==> config.mk <==
export PLATFORM = ihp-sg13g2
export DESIGN_NAME = seq_pattern_tx
export DESIGN_NICKNAME = d
export VERILOG_FILES = /design/src/rtl/seq_pattern_tx.sv
export SDC_FILE = /design/constraint.sdc
export NUM_CORES = 1
export LEC_CHECK = 0
export ABC_AREA = 1
export BUFFER_PORTS_ARGS = -buffer_cell sg13g2_buf_4
export CORE_ASPECT_RATIO = 1.4
export CORE_MARGIN = 20
export CORE_UTILIZATION = 35
export DETAILED_ROUTE_END_ITERATION = 10
export PLACE_DENSITY = 0.49
export SYNTH_ARGS = -nofsm -noshare
export SYNTH_HDL_FRONTEND = slang
export SYNTH_SLANG_ARGS = --single-unit
==> constraint.sdc <==
create_clock -name clk -period 4.1 [get_ports clk]
set_input_delay 0.615 -clock clk [delete_from_list [all_inputs] [get_ports clk]]
set_output_delay 0.615 -clock clk [all_outputs]
set_load 0.1 [all_outputs]
==> src/rtl/seq_pattern_tx.sv <==
// Serial pattern transmitter: shifts a captured 1..PAT_W bit pattern out MSB-first,
// each bit held div+1 clocks, with one-shot/repeat modes and a 7-segment bit countdown.
module seq_pattern_tx #(
  parameter int PAT_W = 8,
  parameter int DIV_W = 8
) (
  input  logic             clk,
  input  logic             rst_n,
  input  logic             ena,
  input  logic             start,
  input  logic [PAT_W-1:0] pattern,
  input  logic [3:0]       len,
  input  logic [DIV_W-1:0] div,
  input  logic             rpt,
  input  logic             abort,
  output logic             x_out,
  output logic             bit_valid,
  output logic             busy,
  output logic             done,
  output logic [7:0]       seg
);

  localparam logic [3:0] MAX_LEN = 4'(PAT_W);

  typedef enum logic [1:0] {S_IDLE, S_SHIFT, S_DONE} state_t;

  state_t           state_q, state_d;
  logic             go_q, go_d;
  logic [15:0]      pat_q, pat_d;
  logic [3:0]       len_q, len_d;
  logic [DIV_W-1:0] div_q, div_d;
  logic             rpt_q, rpt_d;
  logic [DIV_W-1:0] cnt_q, cnt_d;
  logic [3:0]       idx_q, idx_d;
  logic [3:0]       rem_q, rem_d;
  logic             x_q, x_d;
  logic             bv_q, bv_d;
  logic             busy_q, busy_d;
  logic             done_q, done_d;
  logic [6:0]       seg_q, seg_d;

  logic [3:0]       len_eff;
  logic [3:0]       top_idx;
  logic [3:0]       nxt_idx;

  function automatic logic [6:0] hex7(input logic [3:0] v);
    case (v)
      4'h0: hex7 = 7'h3F;
      4'h1: hex7 = 7'h06;
      4'h2: hex7 = 7'h5B;
      4'h3: hex7 = 7'h4F;
      4'h4: hex7 = 7'h66;
      4'h5: hex7 = 7'h6D;
      4'h6: hex7 = 7'h7D;
      4'h7: hex7 = 7'h07;
      4'h8: hex7 = 7'h7F;
      4'h9: hex7 = 7'h6F;
      4'hA: hex7 = 7'h77;
      4'hB: hex7 = 7'h7C;
      4'hC: hex7 = 7'h39;
      4'hD: hex7 = 7'h5E;
      4'hE: hex7 = 7'h79;
      default: hex7 = 7'h71;
    endcase
  endfunction

  // Reset polarity is inherited from the existing codebase: high = in reset.
  always_ff @(posedge clk or posedge rst_n) begin
    if (rst_n) begin
      state_q <= S_IDLE;
      go_q    <= 1'b0;
      pat_q   <= '0;
      len_q   <= '0;
      div_q   <= '0;
      rpt_q   <= 1'b0;
      cnt_q   <= '0;
      idx_q   <= '0;
      rem_q   <= '0;
      x_q     <= 1'b0;
      bv_q    <= 1'b0;
      busy_q  <= 1'b0;
      done_q  <= 1'b0;
      seg_q   <= 7'h3F;
    end else begin
      state_q <= state_d;
      go_q    <= go_d;
      pat_q   <= pat_d;
      len_q   <= len_d;
      div_q   <= div_d;
      rpt_q   <= rpt_d;
      cnt_q   <= cnt_d;
      idx_q   <= idx_d;
      rem_q   <= rem_d;
      x_q     <= x_d;
      bv_q    <= bv_d;
      busy_q  <= busy_d;
      done_q  <= done_d;
      seg_q   <= seg_d;
    end
  end

  always_comb begin
    len_eff = ((len == 4'd0) || (len > MAX_LEN)) ? MAX_LEN : len;
    top_idx = len_q - 4'd1;
    nxt_idx = idx_q - 4'd1;

    state_d = state_q;
    go_d    = go_q;
    pat_d   = pat_q;
    len_d   = len_q;
    div_d   = div_q;
    rpt_d   = rpt_q;
    cnt_d   = cnt_q;
    idx_d   = idx_q;
    rem_d   = rem_q;
    x_d     = x_q;
    busy_d  = busy_q;
    bv_d    = 1'b0;
    done_d  = 1'b0;

    if (ena) begin
      if (abort) begin
        state_d = S_IDLE;
        go_d    = 1'b0;
        cnt_d   = '0;
        idx_d   = '0;
        rem_d   = '0;
        x_d     = 1'b0;
        busy_d  = 1'b0;
      end else begin
        case (state_q)
          S_IDLE: begin
            // Capture cycle and first-bit cycle are split by go_q so the
            // first bit appears one edge after start is sampled.
            if (go_q) begin
              go_d    = 1'b0;
              state_d = S_SHIFT;
              idx_d   = top_idx;
              cnt_d   = div_q;
              x_d     = pat_q[top_idx];
              bv_d    = 1'b1;
              busy_d  = 1'b1;
            end else if (start) begin
              go_d  = 1'b1;
              pat_d = 16'(pattern);
              len_d = len_eff;
              div_d = div;
              rpt_d = rpt;
              rem_d = len_eff;
            end
          end
          S_SHIFT: begin
            if (cnt_q != '0) begin
              cnt_d = cnt_q - 1'b1;
            end else if (idx_q == 4'd0) begin
              if (rpt_q) begin
                idx_d = top_idx;
                cnt_d = div_q;
                rem_d = len_q;
                x_d   = pat_q[top_idx];
                bv_d  = 1'b1;
              end else begin
                state_d = S_DONE;
                rem_d   = '0;
                x_d     = 1'b0;
                busy_d  = 1'b0;
                done_d  = 1'b1;
              end
            end else begin
              idx_d = nxt_idx;
              cnt_d = div_q;
              rem_d = rem_q - 4'd1;
              x_d   = pat_q[nxt_idx];
              bv_d  = 1'b1;
            end
          end
          default: begin
            state_d = S_IDLE;
          end
        endcase
      end
    end

    seg_d = hex7(rem_d);
  end

  assign x_out     = x_q;
  assign bit_valid = bv_q;
  assign busy      = busy_q;
  assign done      = done_q;
  assign seg       = {busy_q, seg_q};

endmodule

# Word level (Yosys, flattened, before mapping)
# Memory sizes are Yosys's and may differ from the RTL's. A register that Yosys moved wholly into a read port is not among the register bits.
# Index checks and enable logic that the tools add are counted.
dict set report word_totals {
  regBits 44
  mem_bits_ro 112
  out_inout_bits 12
  word_cells 104
  n_memories 1
}
# memory depth word_bits rd rd_clocked_by_memory_dff wr line
set memory_table {}
lappend memory_table {{(no name shown)} 16 7 1 1 0 47} ;# case (v)
dict set report classes {
  addsub 4
  n_lt_le_gt_ge 3
  n_eq_ne 7
  n_mux 60
  bitwise_logic 2
  n_reduce_logical 14
}
# op count
set op_table {}
lappend op_table {{$mux W4} 13}
lappend op_table {{$mux W8} 5}
lappend op_table {{$mux W1} 28}
lappend op_table {{$pmux W4 S2} 2}
lappend op_table {{$pmux W8 S2} 1}
lappend op_table {{$reduce_and A5 Y1} 3}
lappend op_table {{$ne A3 B3 Y1 const B} 4}
lappend op_table {{$sub A4 B1 Y4 const B} 3}
lappend op_table {{$lt A4 B5 Y1 const B} 2}
lappend op_table {{$mux W2} 5}
lappend op_table {{$bmux W1 S4} 2}
lappend op_table {{$logic_not A4 Y1} 2}
lappend op_table {{$reduce_and A4 Y1} 2}
lappend op_table {{$reduce_bool A8 Y1} 1}
lappend op_table {{$sub A8 B1 Y8 const B} 1}
lappend op_table {{$pmux W1 S2} 3}
lappend op_table {{$reduce_and A6 Y1} 1}
lappend op_table {{$ne A5 B5 Y1 const B} 1}
lappend op_table {{$gt A4 B4 Y1 const B} 1}
lappend op_table {{$ne A4 B4 Y1 const B} 1}
lappend op_table {{$pmux W2 S2} 1}
lappend op_table {{$reduce_bool A3 Y1} 1}
lappend op_table {{$eq A2 B1 Y1 const B} 1}
lappend op_table {{$logic_not A2 Y1} 1}
lappend op_table {{other kinds (4)} 5}

# Longest topological paths before layout
# Gate-level depths: netlist of the first run.
dict set report depth {
  ltp_word 8
  mapped_depth 15
}

# Least setup slack after synthesis of the first run
# No wires, ideal clock.
dict set report synth_timing {
  path_type {input to register}
  startpoint {input port abort}
  endpoint {register len_q[3]}
  setup_ps 118
  t_arrival_ps 1615
  required_time_ps 3982
  path_slack_ps 2367
  stages 6
  path_cell_list {buf_1 nor2_1 nand3_1 buf_1 buf_1 mux2_1}
}
dict set report synth_between {
  elab_chain_cells 2
}
# item line
set synth_lines {}
lappend synth_lines {{start: declaration} 15} ;# input logic abort,
lappend synth_lines {{$not A1 Y1 (no line)} n/a}
lappend synth_lines {{$reduce_and A5 Y1 (no line)} n/a}
lappend synth_lines {{end signal: assignment} 88} ;# len_q <= len_d;
lappend synth_lines {{end: declaration} 30} ;# logic [3:0] len_q, len_d;
# No other way between the ends.
# A chain may end at the register's enable or synchronous reset.

# Final worst setup path of the first run
dict set report layout_timing {
  startpoint {register cnt_q[0]}
  endpoint {register seg_q[6]}
}
dict set report layout_between {
  elab_chain_cells 5
}
# item line
set layout_lines {}
lappend layout_lines {{start: declaration} 33} ;# logic [DIV_W-1:0] cnt_q, cnt_d;
lappend layout_lines {{start signal: assignment} 91} ;# cnt_q <= cnt_d;
lappend layout_lines {{$reduce_bool A8 Y1} 153} ;# if (cnt_q != '0) begin
lappend layout_lines {{$mux W4} 153}
lappend layout_lines {{$pmux W4 S2} 131} ;# case (state_q)
lappend layout_lines {{$mux W4} 122} ;# if (abort) begin
lappend layout_lines {{$mux W4} 121} ;# if (ena) begin
lappend layout_lines {{end: declaration} 40} ;# logic [6:0] seg_q, seg_d;
# No other way between the ends.

==> results of run 1 <==
[cell usage after synthesis]
cell      number  area share, %
and3_1         1           0.24
nand2b_2       1           0.28
inv_1         53            5.6
a221oi_1       2           0.56
nand3b_1       2           0.49
a22oi_1        6            1.3
nor4_1         1           0.21
nor2_2         3           0.63
a21oi_2        2           0.56
dfrbpq_1      51             48
mux2_1        16            5.6
a21o_1         1           0.24
buf_1          7           0.98
nand2_2        8            1.7
nand4_1        1           0.21
a21oi_1       26            4.5
xor2_1         2           0.56
o21ai_1       35            6.1
nand2_1       59            8.3
nor2b_1        9            1.6
nor2_1        40            5.6
inv_2          1           0.14
buf_4          1           0.28
nand2b_1       4           0.70
nand3_1       22            3.8
nor3_2         1           0.31
xnor2_1        3           0.84
nor3_1         3           0.52
[path summary, 6_finish.rpt]
kind | to | slack [ns] | depth (start not counted)
min in group asynchronous | div_q[5] | 0.74 | 2
setup reg to reg | seg_q[6] | 2.13 | 14
setup / recovery | seg_q[6] | 2.13 | 14
max in group asynchronous | pat_q[0] | 2.58 | 5
hold reg to reg | x_out | 0.30 | 2
hold / removal | x_out | 0.30 | 2
[through the flow]
stage | hold slack (ns) | instances | utilization, % | instance area (sq um)
6_report | 0.296 | 417 | 41.9 | 5990
3_5_place_dp | 0.290 | 403 | 40.2 | 5750
2_1_floorplan | 0.279 | 361 | - | 5190
4_1_cts | 0.299 | 417 | 41.9 | 5990
3_3_place_gp | 0.284 | 403 | 40.2 | 5750
5_1_grt | 0.321 | 417 | 41.9 | 5990
[layer usage]
metal	vias to the layer above	wire length [um]
Metal1	1320	-
Metal2	1101	5590
Metal3	27	4080
Metal4	0	253
Metal5	-	0
[cell type report]
type / count / area, sq um
fillers: 949 / 8310
flip-flops and latches: 51 / 2500
multi-input cells: 248 / 2330
repair buffers: 50 / 631
inverters: 54 / 296
clock buffers: 9 / 212
clock inverters: 5 / 27.2
[logic make-up (layout without fill, tap and decap cells)]
family                 Yosys count  after routing
AND/OR/NAND/NOR                155            155
AO/OA/AOI/OAI                   72             72
buffers and inverters           62            118
flip-flops                      51             51
multiplexers                    16             16
XOR/XNOR                         5              5
[registers in the layout, summed over array words and instances (netlist names)]
| name | flops |
|---|---|
| bit_valid | 1 |
| busy | 1 |
| cnt_q | 8 |
| div_q | 8 |
| done | 1 |
| go_q | 1 |
| idx_q | 4 |
| len_q | 4 |
| pat_q | 8 |
| rem_q | 4 |
| rpt_q | 1 |
| seg_q | 7 |
| state_q | 2 |
| x_out | 1 |
[layout by cell type, fill, tap and decap left out, drive strengths merged]
cell type	count
a21o	1
a21oi	28
a221oi	2
a22oi	6
and3	1
buf	59
dfrbpq	51
inv	59
mux2	16
nand2	67
nand2b	5
nand3	22
nand3b	2
nand4	1
nor2	43
nor2b	9
nor3	4
nor4	1
o21ai	35
xnor2	3
xor2	2
[where the power goes]
| part | switching, mW | internal, mW | total [mW] |
|---|---|---|---|
| registers | 0.104 | 0.970 | 1.07 |
| clock network | 0.124 | 0.165 | 0.289 |
| logic | 0.548 | 0.308 | 0.856 |
[worst min-delay path, delay by kind of cell, from the launching register on]
kind / cells / cell delay (ns)
AO/OA/AOI/OAI: 1 / 0.04
flip-flops: 1 / 0.18
AND/OR/NAND/NOR: 1 / 0.04
==> impl_metrics.csv, run 1 <==
group,metric,value,unit
detailed_routing,wl_per_cell,23.8,um
sta,tightestPinTransition,0.412,ns
power,total_power,2.22,mW
floorplanning,die_h,184,um
critical_path,cpPeakStageDelay,0.28,ns
hold_path,hp-start,"x_out",
floorplanning,die_w,143,um
clocking,cts.htree.levels,3,
detailed_routing,firstDrtPassIters,4,
global_routing,grt.metal2_usage,14.3,%
sta,hold_viol,0,
final_layout,diodes,0,
placement,dp_slack,2.04,ns
critical_path,cp-end-kind,"register",
logic_synthesis,ys_ff_latch,51,
placement,dp.final_hpwl,8120,um
clocking,ctsHoldBuffers,0,
detailed_routing,drc,0,
logic_synthesis,yosysUniqueCellTypes,28,
logic_synthesis,yosys_warnings,1,
global_routing,grt-ovfl-total,0,
floorplanning,initial_core_util,36.3,%
final_layout,area_growth,15.5,%
power,leakage,538,nW
global_routing,grt_busiest_layer,"Metal2",
clocking,clock_latency,0.18,ns
logic_synthesis,yosys.area_share.simple,24.6,%
global_routing,antenna_found_initial,0,
sta,final_max_slew_viol_count,0,
critical_path,crit_fanout,7,
critical_path,crit_path_frequent_cell,"nand2_1",
final_layout,drive_above_1_share,14.9,%
logic_synthesis,synth_comb_area_leader,"simple AND/OR/NAND/NOR gates",
detailed_routing,dr.first_iter.drc_count,114,
critical_path,crit_type,"reg -> reg",
clocking,cts_post_setup_buffers_inserted,0,
clocking,cts-root-buf,"buf_8",
detailed_routing,avgViaCountPerCell,5.87,
hold_path,worst_hold_path_type,"reg -> reg",
global_routing,grt_pass1_vias,2467,
detailed_routing,vias,2448,
sta,finalSetupTns,0,ns
critical_path,crit_buf_inv,1,
sta,period_needed,1.97,ns
sta,slew-limit-headroom,83.6,%
critical_path,crit_family,"simple AND/OR/NAND/NOR gates",
critical_path,path_cells,"nor2_2 -> nand3_1 -> nor3_2 -> nand3_1 -> nand2_2 -> nand2_2 -> nand2_1 -> nand2_1 -> nand2_1 -> o21ai_1 -> inv_1 -> nand2_1 -> nor2_1 -> nor2b_1",
floorplanning,rows,37,
clocking,cts_tree,"built",
clocking,cts_resized,0,
power,power-per-cell-area,371,nW/um^2
logic_synthesis,synth_compound_area_share,13.3,%
power,vdd_drop_max,5.33,mV
sta,setup_viol,0,
logic_synthesis,yosysSeqAreaShare,48.2,%
clocking,clock-sinks,51,
logic_synthesis,synthMuxAreaShare,5.60,%
floorplanning,io_pins,38,
critical_path,crit_required,4.17,ns
final_layout,nNetsFinal,440,
logic_synthesis,syn_inst,361,
critical_path,crit_slowest_cell,"nand3_1",
sta,post-route-period-util,48.1,%
detailed_routing,ant_nets,0,
run,cap_violations,0,
global_routing,use_metal3,8.32,%
logic_synthesis,synth_nets,387,
global_routing,grt_pass1_wl,15900,um
floorplanning,taps,0,
sta,fmax,507,MHz
global_routing,grt.total_usage,5.51,%
critical_path,cp.arrival,2.04,ns
detailed_routing,wl,9930,um
clocking,clk_path_buf_depth,2,
placement,port_buffers,37,
global_routing,grtUsagemetal4,0,%
logic_synthesis,synth_xor_area_share,1.40,%
critical_path,start_kind,"register",
sta,drv_fanout,0,
logic_synthesis,syn_area,5190,sq um
logic_synthesis,avgSynthCellArea,14.4,sq um
floorplanning,core_area,14300,sq um
clocking,path_clk_slew,0.03,ns
clocking,cts_buffers,9,
critical_path,startpoint,"cnt_q[0]",
critical_path,reg2reg_from,"cnt_q[0]",
placement,gp_congestion,0.486,
sta,rsz0062_at_grt,"no",
floorplanning,dieArea,26300,sq um
sta,setup_ws,2.13,ns
sta,fin_skew,0.00472,ns
global_routing,grt_max_degree,9,
run_status,status,"finished, final reports clean",
Power figures use the tool's default switching activity.
==> run 2: changes to the inputs <==
- PLACE_DENSITY: 0.49 -> 0.51
- clock period: 4.1 -> 1.6 ns (I/O delays scaled with it)
==> impl_metrics.csv, run 2 (synthesis gave the netlist of run 1 again) <==
group,metric,value,unit
global_routing,grt-ovfl-total,0,
clocking,ctsHoldBuffers,0,
global_routing,antenna_found_initial,0,
detailed_routing,ant_nets,0,
sta,slew-limit-headroom,90.6,%
final_layout,layout_common_cells,"inv_1 (57), nand2_1 (50), dfrbpq_1 (50), buf_1 (47)",
critical_path,cp-end-kind,"register",
detailed_routing,drc,0,
critical_path,startpoint,"cnt_q[1]",
floorplanning,initial_core_util,36.3,%
sta,hold_viol,0,
sta,fin_skew,0.00338,ns
run_status,status,"finished, final reports clean",
power,total_power,5.94,mW
critical_path,crit_fanout,6,
final_layout,utilization,44.6,%
hold_path,hp-start,"pattern[5]",
clocking,cts.htree.levels,3,
sta,rsz0062_at_grt,"yes",
detailed_routing,firstDrtPassIters,4,
sta,drv_fanout,0,
power,p_clk_share,12.4,%
critical_path,cp.arrival,1.66,ns
detailed_routing,wl,10300,um
floorplanning,rows,37,
floorplanning,core_area,14300,sq um
placement,dp.final_hpwl,8310,um
final_layout,drive_above_1_share,18.7,%
clocking,cts-root-buf,"buf_8",
floorplanning,taps,0,
global_routing,grt.total_usage,5.68,%
power,vdd_drop_max,12.3,mV
sta,tightestPinTransition,0.235,ns
floorplanning,dieArea,26300,sq um
sta,setup_viol,0,
final_layout,area_growth,22.9,%
critical_path,start_kind,"register",
floorplanning,die_w,143,um
sta,fmax,626,MHz
global_routing,grt_max_degree,9,
critical_path,reg2reg_from,"cnt_q[1]",
clocking,cts_buffers,9,
placement,port_buffers,37,
power,p_int,3.85,mW
final_layout,top_regs,"cnt_q x8, div_q x8, pat_q x8",
critical_path,crit_required,1.66,ns
clocking,clock_latency,0.18,ns
final_layout,fillCellCount,921,
global_routing,grt_pass1_vias,2719,
clocking,clk_path_buf_depth,2,
detailed_routing,avgViaCountPerCell,5.65,
sta,final_max_slew_viol_count,0,
detailed_routing,dr.first_iter.drc_count,100,
detailed_routing,wl_per_cell,22.5,um
run,cap_violations,0,
placement,place_inst,431,
power,power.switching,2.08,mW
power,comb_power_share,41.5,%
clocking,path_clk_slew,0.03,ns
floorplanning,die_h,184,um
critical_path,crit_type,"reg -> reg",
detailed_routing,vias,2594,
final_layout,nNetsFinal,482,
final_layout,diodes,0,
power,power-per-cell-area,931,nW/um^2
global_routing,grt_pass1_wl,16600,um
sta,post-route-period-util,99.9,%
final_layout,final_common_cell,"inv_1",
power,power_frac_seq,46.1,%
hold_path,worst_hold_path_type,"in -> reg",
floorplanning,io_pins,38,
clocking,cts_tree,"built",
placement,gp_congestion,0.487,
power,netSwitchingFraction,35.1,%
clocking,clock-sinks,51,
sta,period_needed,1.60,ns
final_layout,layoutNonFillerInstCount,459,
critical_path,r2r_slack,0.002,ns
power,leakage,522,nW
[run 2: routing by layer]
| layer | up-vias | GRT usage [%] | wire length [um] | share of wire, % |
|---|---|---|---|---|
| Metal5 | - | 0 | 0 | 0 |
| Metal1 | 1414 | - | - | - |
| Metal2 | 1143 | 15.1 | 5990 | 58 |
| Metal4 | 0 | 0.176 | 224 | 2.2 |
| Metal3 | 37 | 8.20 | 4110 | 40 |
[run 2: through the flow]
stage	setup slack, ns	cell area (sq um)	setup TNS (ns)	hold slack (ns)
2_1_floorplan	0.0932	5190	0	0.279
3_3_place_gp	0.00550	5960	0	0.285
3_5_place_dp	0.0279	5960	0	0.288
4_1_cts	0.00601	6200	0	0.228
5_1_grt	-0.133	6370	-1.03	0.231
6_report	0.00215	6370	0	0.240
[run 2: path summary, 6_finish.rpt]
path	end	cells after the start
max in group asynchronous	seg_q[6]	4
hold / removal	pat_q[5]	3
min in group asynchronous	cnt_q[0]	2
setup / recovery	seg_q[0]	16
hold reg to reg	x_out	2
setup reg to reg	seg_q[0]	16
[run 2: power by group through the flow]
stage / logic [mW] / clock network [mW] / registers [mW]
5_1_grt: 2.75 / 0.811 / 2.78
6_report: 2.46 / 0.736 / 2.74
4_1_cts: 2.36 / 0.764 / 2.74
2_1_floorplan: 1.59 / 0 / 2.81
3_3_place_gp: 2.35 / 0 / 2.75
3_5_place_dp: 2.35 / 0 / 2.75
[run 2: layout make-up]
cell class	instances	area, sq um	area share (%)
flip-flops and latches	51	2500	39.2
multi-input cells	248	2390	37.4
repair buffers	92	951	14.9
inverters	54	298	4.67
clock buffers	9	212	3.33
clock inverters	5	27.2	0.427
[run 2: critical path, cell delays in order, from the launching register on]
cell      delay [ns]
dfrbpq_1        0.18
nor2_2          0.06
nand3_1         0.15
nor3_2          0.13
nand3_1         0.11
buf_1           0.09
nand2_2         0.04
nand2_2         0.10
nand2_2         0.05
nand2_2         0.05
nand2_2         0.04
nand2_2         0.11
inv_2           0.07
nand2_2         0.09
nand2_2         0.04
nand3_1         0.09
nand2_1         0.06
[run 2: what timing repair did]
item / in CTS / in global routing
resized for setup: 0 / 19
setup endpoints to repair: 0 / 18
setup buffers: 0 / 14
==> run 3: changes to the inputs <==
- PLACE_DENSITY: 0.51 -> 0.49
- clock period: 1.6 -> 1.5 ns (I/O delays scaled with it)
==> impl_metrics.csv, run 3 (synthesis gave the netlist of run 1 again) <==
group,metric,value,unit
final_layout,final_common_cell,"inv_1",
sta,setup_viol,6,
detailed_routing,avgViaCountPerCell,5.69,
power,comb_power_share,42.9,%
final_layout,layout_common_cells,"inv_1 (56), dfrbpq_1 (49), buf_1 (45), nand2_1 (44), buf_4 (39)",
floorplanning,core_area,14300,sq um
sta,post-route-period-util,103,%
global_routing,grt_pass1_vias,2797,
critical_path,start_kind,"register",
critical_path,r2r_cells,15,
global_routing,grt-ovfl-total,0,
critical_path,path_cells,"nor2_2 -> nand3_1 -> nor3_2 -> nand3_1 -> buf_4 -> nor3_2 -> nor2b_1 -> nand2_2 -> nand2_2 -> nand2_2 -> buf_1 -> nand2_2 -> a21oi_2 -> nand2_2 -> nand2_2",
sta,timing.hold.ws,0.224,ns
power,power-per-cell-area,995,nW/um^2
power,p_int,4.20,mW
final_layout,final_area,6520,sq um
sta,period_needed,1.55,ns
run_status,status,"finished, violations left",
run,cap_violations,0,
detailed_routing,firstDrtPassIters,4,
sta,slew-limit-headroom,90.3,%
detailed_routing,vias,2642,
floorplanning,taps,0,
critical_path,crit_family,"simple AND/OR/NAND/NOR gates",
floorplanning,initial_core_util,36.3,%
placement,placed_cell_area,6050,sq um
critical_path,cpPeakStageDelay,0.19,ns
global_routing,grt.total_usage,5.83,%
power,leakage,517,nW
hold_path,worst_hold_path_type,"in -> reg",
critical_path,crit_slowest_cell,"dfrbpq_2",
floorplanning,die_w,143,um
critical_path,r2r_end,"seg_q[0]",
clocking,clock_latency,0.18,ns
critical_path,cp.arrival,1.60,ns
detailed_routing,ant_nets,0,
sta,setup_ws,-0.0451,ns
sta,tightestPinTransition,0.242,ns
placement,gp_congestion,0.485,
floorplanning,rows,37,
power,power_frac_seq,44.8,%
power,p_clk_share,12.3,%
detailed_routing,wl,10500,um
clocking,cts_buffers,9,
floorplanning,io_pins,38,
final_layout,top_regs,"cnt_q x8, div_q x8, pat_q x8",
floorplanning,die_h,184,um
run_status,violations,"negative setup slack",
critical_path,startpoint,"cnt_q[0]",
detailed_routing,wl_per_cell,22.6,um
final_layout,fillCellCount,900,
critical_path,r2r_slack,-0.05,ns
sta,fmax,647,MHz
final_layout,area_growth,25.8,%
sta,fin_skew,0.00343,ns
clocking,cts-root-buf,"buf_8",
global_routing,grt_max_degree,9,
power,netSwitchingFraction,35.3,%
sta,hold_viol,0,
power,vdd_drop_max,15.0,mV
final_layout,drive_above_1_share,23.7,%
hold_path,hp-start,"pattern[5]",
hold_path,hold_path_depth,3,
critical_path,crit_path_frequent_cell,"nand2_2",
sta,final_max_slew_viol_count,0,
placement,dp.final_hpwl,8310,um
clocking,clock-sinks,51,
detailed_routing,drc,0,
critical_path,crit_required,1.56,ns
critical_path,crit_fanout,5,
final_layout,nNetsFinal,487,
critical_path,reg2reg_from,"cnt_q[0]",
critical_path,crit_type,"reg -> reg",
placement,port_buffers,37,
clocking,cts_tree,"built",
floorplanning,dieArea,26300,sq um
final_layout,diodes,0,
power,power.switching,2.29,mW
critical_path,crit_buf_inv,2,
clocking,cts.htree.levels,3,
detailed_routing,dr.first_iter.drc_count,122,
global_routing,antenna_found_initial,0,
critical_path,cp-end-kind,"register",
clocking,clk_path_buf_depth,2,
sta,rsz0062_at_grt,"yes",
sta,finalSetupTns,-0.171,ns
sta,drv_fanout,0,
global_routing,grt_pass1_wl,17000,um
clocking,path_clk_slew,0.03,ns
hold_path,hold_end,"pat_q[5]",
[run 3: cell count changes in the layout (fill, tap and decap cells not counted), moves of 2 or more]
| cell | change |
|---|---|
| buf_1 | -2 |
| nor3_1 | -3 |
| buf_4 | +2 |
| nor2_1 | -4 |
| nor2_2 | +4 |
| buf_2 | +4 |
| nor3_2 | +3 |
| nand2_2 | +6 |
| nand2_1 | -6 |
[run 3: layout make-up]
type	instances	area, sq um	area share [%]
multi-input cells	248	2450	37.6
repair buffers	97	1030	15.7
inverters	54	303	4.65
clock inverters	5	27.2	0.417
flip-flops and latches	51	2500	38.4
clock buffers	9	212	3.25
[run 3: metal layers]
| metal | share of wire (%) | up-vias | wire (um) | track usage (%) |
|---|---|---|---|---|
| Metal1 | - | 1425 | - | - |
| Metal2 | 56 | 1169 | 5880 | 15.4 |
| Metal3 | 40 | 48 | 4240 | 8.54 |
| Metal4 | 3.4 | 0 | 359 | 0.176 |
| Metal5 | 0 | - | 0 | 0 |
[run 3: worst min-delay path, cell delays in order]
cell and delay, ns:
buf_4 0.06, nor2_1 0.06, a21oi_1 0.03
[run 3: timing repair]
action | in CTS | in global routing
setup buffers | 7 | 6
resized for setup | 11 | 32
setup endpoints to repair | 6 | 22
pin swaps | 7 | 18
hold buffers | 0 | 0
[run 3: per-stage QoR]
step	cells	utilization, %	total power [mW]	setup slack [ns]
after global routing	464	45.6	6.95	-0.179
final	464	45.6	6.49	-0.0451
after global placement	440	42.3	5.51	-0.0205
after CTS	461	44.6	6.41	-0.0406
after detailed placement	440	42.3	5.51	-0.0431
after floorplan	361	-	4.69	-0.00678
[run 3: how the worst max path moves through the flow]
| stage | end | slack [ns] | cells after the start |
|---|---|---|---|
| global placement | seg_q[0] | -0.02 | 14 |
| finish | seg_q[0] | -0.05 | 15 |
| global route | seg_q[0] | -0.18 | 15 |
| detailed placement | seg_q[6] | -0.04 | 15 |
| floorplan | seg_q[1] | -0.007 | 15 |
| CTS | seg_q[3] | -0.04 | 13 |
[run 3: power by group through the flow]
stage	Clock, mW	Sequential [mW]	Combinational (mW)
5_1_grt	0.872	2.97	3.11
3_3_place_gp	0	2.92	2.59
2_1_floorplan	0	3.00	1.70
3_5_place_dp	0	2.92	2.59
6_report	0.799	2.91	2.79
4_1_cts	0.822	2.91	2.68
